**src/rtl/coin_key_debounce_pkg.sv**
```systemverilog
// Shared constants for the coin-key debounce front end.
// Latency: n/a (declarations only).
// Backpressure: n/a.
package coin_key_debounce_pkg;

    localparam int CLK_FREQ       = 50_000_000;
    localparam int DEBOUNCE_MS    = 20;
    localparam int DEB_CYCLES_DEF = CLK_FREQ / 1000 * DEBOUNCE_MS;
    localparam int CNT_W_DEF      = 20;

    localparam logic [1:0] IDLE       = 2'd0;
    localparam logic [1:0] PRESS_WAIT = 2'd1;
    localparam logic [1:0] HELD       = 2'd2;
    localparam logic [1:0] REL_WAIT   = 2'd3;

    // The debounced level is high in both states that follow an accepted press.
    function automatic logic is_held(input logic [1:0] st);
        return (st == HELD) || (st == REL_WAIT);
    endfunction

endpackage

```
**src/rtl/key_debounce_ch.sv**
```systemverilog
// One key channel: 2-FF synchroniser, press/release debounce FSM and counter.
// Latency: strobe high in the cycle after edge E0+DEB_CYCLES+2 (E0 = first pin-low sample).
// Backpressure: none; strobe is a fire-and-forget single-cycle pulse.
module key_debounce_ch
    import coin_key_debounce_pkg::*;
#(
    parameter int DEB_CYCLES = DEB_CYCLES_DEF,
    parameter int CNT_W      = CNT_W_DEF
) (
    input  logic clk,
    input  logic rst_n,
    input  logic key_n,
    output logic strobe,
    output logic held
);

    localparam logic [CNT_W-1:0] CNT_MAX = CNT_W'(DEB_CYCLES - 1);

    logic [1:0]       sync_q;
    logic             s;
    logic [1:0]       state;
    logic [1:0]       state_nxt;
    logic [CNT_W-1:0] cnt;
    logic [CNT_W-1:0] cnt_nxt;
    logic             strobe_nxt;

    assign s = sync_q[1];

    always_comb begin
        state_nxt  = state;
        cnt_nxt    = cnt;
        strobe_nxt = 1'b0;
        case (state)
            IDLE: begin
                if (!s) begin
                    state_nxt = PRESS_WAIT;
                    cnt_nxt   = '0;
                end
            end
            PRESS_WAIT: begin
                if (s) begin
                    state_nxt = IDLE;
                    cnt_nxt   = '0;
                end else if (cnt == CNT_MAX) begin
                    state_nxt  = HELD;
                    cnt_nxt    = '0;
                    strobe_nxt = 1'b1;
                end else begin
                    cnt_nxt = cnt + 1'b1;
                end
            end
            HELD: begin
                if (s) begin
                    state_nxt = REL_WAIT;
                    cnt_nxt   = '0;
                end
            end
            REL_WAIT: begin
                // A return to low here is release bounce, not a new coin.
                if (!s) begin
                    state_nxt = HELD;
                    cnt_nxt   = '0;
                end else if (cnt == CNT_MAX) begin
                    state_nxt = IDLE;
                    cnt_nxt   = '0;
                end else begin
                    cnt_nxt = cnt + 1'b1;
                end
            end
            default: begin
                state_nxt = IDLE;
                cnt_nxt   = '0;
            end
        endcase
    end

    always_ff @(posedge clk or negedge rst_n) begin
        if (!rst_n) begin
            sync_q <= 2'b11;
            state  <= IDLE;
            cnt    <= '0;
            strobe <= 1'b0;
            held   <= 1'b0;
        end else begin
            sync_q <= {sync_q[0], key_n};
            state  <= state_nxt;
            cnt    <= cnt_nxt;
            strobe <= strobe_nxt;
            held   <= is_held(state_nxt);
        end
    end

endmodule

```
**src/rtl/coin_key_debounce.sv**
```systemverilog
// Coin-button front end: two debounced channels plus a key1-priority output arbiter.
// Latency: key1/key2 high in the cycle after edge E0+DEB_CYCLES+3; a colliding key2 slips one cycle.
// Backpressure: none; a losing strobe waits in a depth-1 pending flag.
module coin_key_debounce
    import coin_key_debounce_pkg::*;
#(
    parameter int DEB_CYCLES = DEB_CYCLES_DEF,
    parameter int CNT_W      = CNT_W_DEF
) (
    input  logic       clk,
    input  logic       rst_n,
    input  logic       key1_n,
    input  logic       key2_n,
    output logic       key1,
    output logic       key2,
    output logic [1:0] key_held
);

    logic strobe1;
    logic strobe2;
    logic held1;
    logic held2;
    logic pend1;
    logic pend2;
    logic req1;
    logic req2;
    logic grant1;
    logic grant2;

    key_debounce_ch #(.DEB_CYCLES(DEB_CYCLES), .CNT_W(CNT_W)) u_ch1 (
        .clk    (clk),
        .rst_n  (rst_n),
        .key_n  (key1_n),
        .strobe (strobe1),
        .held   (held1)
    );

    key_debounce_ch #(.DEB_CYCLES(DEB_CYCLES), .CNT_W(CNT_W)) u_ch2 (
        .clk    (clk),
        .rst_n  (rst_n),
        .key_n  (key2_n),
        .strobe (strobe2),
        .held   (held2)
    );

    assign key_held = {held2, held1};

    // key1 always wins; strobes on one channel are far apart so one pending slot suffices.
    assign req1   = strobe1 | pend1;
    assign req2   = strobe2 | pend2;
    assign grant1 = req1;
    assign grant2 = req2 & ~req1;

    always_ff @(posedge clk or negedge rst_n) begin
        if (!rst_n) begin
            key1  <= 1'b0;
            key2  <= 1'b0;
            pend1 <= 1'b0;
            pend2 <= 1'b0;
        end else begin
            key1  <= grant1;
            key2  <= grant2;
            pend1 <= req1 & ~grant1;
            pend2 <= req2 & ~grant2;
        end
    end

endmodule

```
**config.mk**
```make
export PLATFORM = ihp-sg13g2
export DESIGN_NAME = coin_key_debounce
export DESIGN_NICKNAME = d
export VERILOG_FILES = /design/src/rtl/coin_key_debounce_pkg.sv /design/src/rtl/key_debounce_ch.sv /design/src/rtl/coin_key_debounce.sv
export SDC_FILE = /design/constraint.sdc
export NUM_CORES = 1
export LEC_CHECK = 0
export BUFFER_PORTS_ARGS = -buffer_cell sg13g2_buf_2
export CAP_MARGIN = 20
export CORE_MARGIN = 20
export CORE_UTILIZATION = 50
export DETAILED_ROUTE_END_ITERATION = 6
export PLACE_DENSITY = 0.7
export SLEW_MARGIN = 25
export SYNTH_ARGS = -nofsm -noshare
export SYNTH_HDL_FRONTEND = slang
export SYNTH_SLANG_ARGS = --single-unit
```
**constraint.sdc**
```tcl
create_clock -name clk -period 1.7 [get_ports clk]
set_clock_uncertainty 0.15 [all_clocks]
set_input_delay 0.085 -clock clk [delete_from_list [all_inputs] [get_ports clk]]
set_output_delay 0.085 -clock clk [all_outputs]
set_load 0.005 [all_outputs]
```
==> run metrics, run 1 <==
worst-path fanout max=7; Post-Syn Area=slightly above 5000 sq um; initial antenna violation count=0; P_sw=0.321 mW; clock slew at reported path FFs=around 0.050 ns; Yosys reg bits=53; CP max-delay cell=or4_1; Tcrit/Tclk final=between 80% and 90%; Seq pwr share=around 76%; most instantiated cells after synthesis=dfrbpq_1 (53), nand3_1 (41), o21ai_1 (41), nor2_1 (28), inv_1 (24); Reg2Reg Setup Slack=between 0.15 and 0.2 ns; routed len/inst=~22 um; Yosys top cell area share=around 51%; synthesized net count=roughly 330; CP Capture Type=flip-flop; Leak Pwr=~270 nW; # DRC=0; clock tree buffer depth=2; Int Pwr=1.92 mW; die span in y=140 um; largest cells by area after synthesis=dfrbpq_1 (51%), nand3_1 (7.4%), o21ai_1 (7.4%); routability cong.=slightly below 0.5; Final TNS setup=0 ns; worst skew pair latency=about 0.23 ns; Slew headroom=roughly 86%; peak supply drop=roughly 3.4 mV; RSZ-0062 raised after global routing=no; largest net degree at the start of global routing=9; Clk pwr share=20.4%; first-pass GRT wire length=13.5 mm; die area=~20000 sq um; Metal3 wire len=between 3 and 4 mm; n_diodes=0; Tot GR Track Use=just under 6%; Peak Freq=between 600 and 700 MHz; top-count cell post-synth=dfrbpq_1; Total Wirelength=about 8.0 mm; Hold WC Path Type=reg -> reg; crit-path cells=and4_1, nand3_1, or4_1, buf_2, buf_1, nand4_1, a22oi_1; final net count=roughly 370; post-detailed-route count of antenna-violating nets=0; setup violators final=0; CTS buffer count=9; HPWL after DPL=roughly 6.0 mm; root buf cell=buf_4; Area Growth Syn to Fin=7.77%; Synthesis Warnings=1; cell taking the most area after synthesis=dfrbpq_1; total power=~2.2 mW; CP Class=reg -> reg; final hold viol count=0; Main synth FF type=dfrbpq_1; outcome=finished clean; clock net sink count=53; Core Footprint=9430 sq um; DR iter-0 viols=147; CP peak stage delay=between 0.2 and 0.3 ns; Max-Cap Viols=0; # IOs=8; CTS HTree Levels=3; DR pass1 iterations=4; average cell area after synthesis=between 15 and 20 sq um; Initial Util=a little over half; combinational fraction of design power=3.6%; Resized Gates After CTS=0; GRT Residual Overflow=0; Max Used Layer=Metal5; Sw Share=approximately 14%; Slew Limit Fails=0; DR vias=2367; Metal4 wire length=approximately 260 um; pins over their fanout limit=0; dpl ws=approximately 0.20 ns; Data required, critical path=between 1.5 and 2 ns; critical path data arrival time=around 1.5 ns; post-synth cell types=27; vias in the first global route=roughly 2400; Finished Layout Cells=approximately 360; Tapcells=0; sequential area share after synthesis=roughly half; drt via density=6.50; Power Density=412 nW/um^2; I/O Buffers=7; Worst Setup Slack, final=0.188 ns; Placed Cells=349; fraction of layout cells with a size suffix above 1=5.77%; sum of routed wire segments on Metal2=about 3.8 mm; startpoint types=flip-flop; Syn Inst Count=about 320; Setup Fix Bufs, Post-CTS=0; Row Count=25; Die W=around 140 um; Final min period=between 1.5 and 2 ns; CTS tree=built; Worst-Margin Slew=0.352 ns
-- power groups by stage --
| stage | Clock, mW | Sequential, mW | Combinational, mW |
|---|---|---|---|
| after global placement | 0 | 1.72 | 0.0765 |
| after detailed placement | 0 | 1.72 | 0.0777 |
| final | 0.457 | 1.70 | 0.0817 |
| after global routing | 0.518 | 1.70 | 0.0921 |
| after floorplan | 0 | 1.72 | 0.0414 |
| after CTS | 0.476 | 1.70 | 0.0820 |
-- registers in the layout (all words and copies together), names as in the netlist --
name / cells
u_ch1.cnt: 20
u_ch2.sync_q: 2
u_ch1.sync_q: 2
key2: 1
u_ch2.held: 1
u_ch2.state: 1
u_ch1.state: 1
u_ch1.held: 1
u_ch2.strobe: 1
pend2: 1
u_ch1.strobe: 1
key1: 1
u_ch2.cnt: 20
-- cells by family after synthesis --
| family | after synthesis | share of synthesized area [%] |
|---|---|---|
| AND/OR/NAND/NOR | 151 | 27.6 |
| AO/OA/AOI/OAI | 72 | 13.8 |
| flip-flops | 53 | 51.5 |
| buffers and inverters | 42 | 5.25 |
| XOR/XNOR | 4 | 1.15 |
| multiplexers | 2 | 0.719 |
-- cell usage in the layout (no fill, tap or decap), drive strengths merged --
cell / Yosys / layout
nor2: 28 / 28
xnor2: 2 / 2
or2: 1 / 1
inv: 24 / 27
a21oi: 13 / 13
mux2: 2 / 2
nand2: 22 / 22
or4: 3 / 3
and4: 2 / 2
nand2b: 4 / 4
a21o: 6 / 6
and2: 8 / 8
or3: 1 / 1
nor4: 6 / 6
o21ai: 41 / 41
dfrbpq: 53 / 53
xor2: 2 / 2
dlygate4sd3: 0 / 3
nand3: 41 / 41
and3: 2 / 2
nor2b: 3 / 3
buf: 18 / 52
nand4: 19 / 19
nor3: 9 / 9
a22oi: 12 / 12
nand3b: 2 / 2
-- final cells by class --
cell class | instances | area, sq um
Sequential cell | 53 | 2600
Fill cell | 539 | 4000
Clock buffer | 9 | 131
Timing Repair Buffer | 46 | 379
Clock inverter | 3 | 16.3
Inverter | 24 | 131
Multi-Input combinational cell | 229 | 2180
-- worst paths after layout --
kind	start	to	depth (start not counted)
max in group asynchronous	rst_n	u_ch2.cnt[4]	4
hold reg to reg	u_ch2.sync_q[0]	u_ch2.sync_q[1]	0
setup / recovery	u_ch1.cnt[1]	u_ch1.cnt[17]	7
setup reg to reg	u_ch1.cnt[1]	u_ch1.cnt[17]	7
hold / removal	u_ch2.sync_q[0]	u_ch2.sync_q[1]	0
min in group asynchronous	rst_n	u_ch1.cnt[17]	2
-- through the flow --
step / hold slack, ns / instance area, sq um / utilization [%]
after floorplan: -0.0142 / 5040 / -
after global placement: 0.0358 / 5240 / 55.5
after detailed placement: 0.0373 / 5240 / 55.5
after CTS: 0.0540 / 5440 / 57.6
after global routing: 0.0602 / 5440 / 57.6
final: 0.0506 / 5440 / 57.6
-- routing by layer --
metal   vias to the layer above  global-route usage, %
Metal3                       53                   10.1
Metal1                     1271                      -
Metal5                        -                      0
Metal4                        2                      0
Metal2                     1041                   14.0
-- worst max-delay path: cells and delay by family (launching register included) --
kind | cells | cell delay [ns]
compound gates | 1 | 0.07
buf+inv | 2 | 0.23
flops | 1 | 0.24
simple gates | 4 | 0.71
-- timing repair --
item	4_1_cts	5_1_grt
setup endpoints to repair	0	0
hold endpoints to repair	6	0
hold buffers	3	0
(Power assumes the default switching activity.)
==> run 2: changes to the inputs <==
--- a/config.mk
+++ b/config.mk
@@ -5,6 +5,7 @@
 export SDC_FILE = /design/constraint.sdc
 export NUM_CORES = 1
 export LEC_CHECK = 0
+export ABC_AREA = 1
 export BUFFER_PORTS_ARGS = -buffer_cell sg13g2_buf_2
 export CAP_MARGIN = 20
 export CORE_MARGIN = 20
==> run 2 against run 1 <==
Against the previous run:
- final cell count up 4.7%
- the flow now finishes with violations (setup timing)
- critical path type unchanged
- highest routed layer is now Metal4
- maximum frequency down 13%
- count of clock-buffer cells in the layout did not move
- die area down 4.1%
==> run metrics, run 2 <==
DR vias=about 2200; GRT Residual Overflow=0; average cell area after synthesis=approximately 15 sq um; crit-path cells=nand2_2, nor3_2, nand4_1, nor3_2, nand4_1, nor3_2, nand3_1, buf_4, nor3_2, nand2_1, nand2_1, nor2b_2; post-detailed-route count of antenna-violating nets=0; DR iter-0 viols=67; Tot GR Track Use=under 10%; Final min period=between 1.5 and 2 ns; initial antenna violation count=0; top-count cell post-synth=inv_1; final net count=~380; largest cells by area after synthesis=dfrbpq_1 (55%), nand2_1 (8.7%), inv_1 (7.6%); Max Used Layer=Metal4; Simple-Gate Fraction of Synth Area=26.6%; Finished Layout Cells=381; cell with the most instances on the worst path=nor3_2; fraction of layout cells with a size suffix above 1=approximately 13%; Peak Freq=between 500 and 600 MHz; first-pass GRT wire length=between 10 and 15 mm; largest net degree at the start of global routing=9; WHS=0.0486 ns; Row Count=25; Syn Inst Count=between 300 and 400; HPWL after DPL=around 5.3 mm; Total Wirelength=roughly 7 mm; Hold Path Stages=0; pins over their fanout limit=0; startpoint types=flip-flop; CTS buffer count=9; Worst Setup Slack, final=-0.0356 ns; Initial Util=51.9%; DR pass1 iterations=4; XOR/XNOR share of the synthesized area=less than 1%; final instance area=roughly 5400 sq um; routed len/inst=18.5 um; Die W=138 um; worst-path fanout max=3; CP Class=reg -> reg; Area Growth Syn to Fin=12.9%; CTS tree=built; n_diodes=0; Slew Limit Fails=0; most instantiated cells after synthesis=inv_1 (66), nand2_1 (57), dfrbpq_1 (53), o21ai_1 (39), nand3_1 (35); most frequent cells in the layout=inv_1 (66), nand2_1 (51), dfrbpq_1 (51); drt via density=roughly 5.7; Yosys top cell area share=between 50 and 60%; outcome=finished, violations left; Critical Path Stages=12; worst skew pair latency=0.23 ns; Metal4 wire length=~140 um; synthesized net count=approximately 320; I/O Buffers=7; # DRC=0; die span in y=~140 um; Data required, critical path=around 1.7 ns; post-synth cell types=21; Yosys reg bits=53; sequential area share after synthesis=54.6%; RSZ-0062 raised after global routing=yes; clock tree buffer depth=2; CP peak stage delay=roughly 0.2 ns; largest family of logic cells by synthesized area=simple AND/OR/NAND/NOR gates; failing checks=setup timing; Slew headroom=approximately 90%; critical path data arrival time=1.70 ns; # IOs=8; Hold WC Path Type=reg -> reg; cell taking the most area after synthesis=dfrbpq_1; CP max-delay cell=dfrbpq_2; CTS HTree Levels=3; Core Footprint=between 9000 and 10000 sq um; Placement Cell Area=between 5000 and 6000 sq um; Compound-Gate Fraction of Synth Area=a little under a tenth; setup violators final=1; root buf cell=buf_4; mux cell area share after synthesis=0%; CP delay by family, top=simple AND/OR/NAND/NOR gates; commonest non-fill, non-tap cell in the layout=inv_1; Metal3 wire len=between 3 and 4 mm; clock slew at reported path FFs=about 0.05 ns; peak supply drop=around 6.7 mV; Top Registers=u_ch1.cnt (20), u_ch2.cnt (20); Leak Pwr=between 200 and 300 nW; CP bufs+invs=1; Placed Cells=approximately 360; Tcrit/Tclk final=102%; Tapcells=0; CP Capture Type=flip-flop; sum of routed wire segments on Metal2=around 3.7 mm; R2R depth=12; vias in the first global route=about 2200; Power Density=just over 400 nW/um^2; final hold viol count=0; Synthesis Warnings=1; routability cong.=0.479; die area=roughly 19000 sq um; Max-Cap Viols=0; Main synth FF type=dfrbpq_1; clock net sink count=53; Worst-Margin Slew=between 0.2 and 0.25 ns; Post-Syn Area=between 4000 and 5000 sq um
-- run 2: cell type report --
cell class / instances / area, sq um
clock buffer: 9 / 131
clock inverter: 3 / 16.3
fill: 487 / 3790
inverter: 66 / 365
multi-input combinational: 194 / 1770
sequential: 53 / 2600
timing repair buffer: 56 / 486
-- run 2: what timing repair did --
item / in CTS / in global routing
gates cloned: 0 / 0
gates resized for setup: 2 / 11
endpoints found under the hold margin: 5 / 0
endpoints found under the setup margin: 2 / 12
pin swaps: 0 / 5
setup buffers: 1 / 10
hold buffers: 3 / 0
-- run 2: stage by stage --
| step | setup slack, ns | utilization [%] | power [mW] | setup TNS (ns) |
|---|---|---|---|---|
| 2_1_floorplan | -0.0418 | - | 1.75 | -0.0889 |
| 3_3_place_gp | 0.0694 | 55.0 | 1.79 | 0 |
| 3_5_place_dp | 0.0128 | 55.0 | 1.79 | 0 |
| 4_1_cts | 0.0153 | 57.3 | 2.24 | 0 |
| 5_1_grt | -0.155 | 58.6 | 2.29 | -1.04 |
| 6_report | -0.0356 | 58.6 | 2.22 | -0.0356 |
-- run 2: path summary, 6_finish.rpt --
path / startpoint / endpoint / slack [ns]
min in group asynchronous: rst_n / u_ch2.cnt[0] / 0.26
worst max-delay path: u_ch2.cnt[0] / u_ch2.cnt[19] / -0.04
worst max register to register: u_ch2.cnt[0] / u_ch2.cnt[19] / -0.04
worst min register to register: u_ch2.sync_q[0] / u_ch2.sync_q[1] / 0.05
max in group asynchronous: rst_n / u_ch2.cnt[18] / 0.57
worst min-delay path: u_ch2.sync_q[0] / u_ch2.sync_q[1] / 0.05
-- run 2: cell families after synthesis --
family          count (synthesis)
compound gates                 48
flops                          53
simple gates                  143
buf+inv                        73
xor+xnor                        3
-- run 2: worst reg2reg max path: stages, from the launching register on --
cell and delay, ns:
dfrbpq_2 0.20, nand2_2 0.06, nor3_2 0.10, nand4_1 0.18
nor3_2 0.12, nand4_1 0.17, nor3_2 0.12, nand3_1 0.10
buf_4 0.11, nor3_2 0.11, nand2_1 0.07, nand2_1 0.04
nor2b_2 0.09
-- run 2: power breakdown --
part	switching (mW)	total (mW)	internal [mW]
Sequential	0.00500	1.70	1.69
Combinational	0.0501	0.0734	0.0232
Clock	0.254	0.454	0.200
-- run 2: per-layer routing --
layer / GRT usage, % / vias to the layer above
Metal5: 0 / -
Metal2: 12.4 / 954
Metal3: 8.69 / 32
Metal1: - / 1199
Metal4: 0 / 0
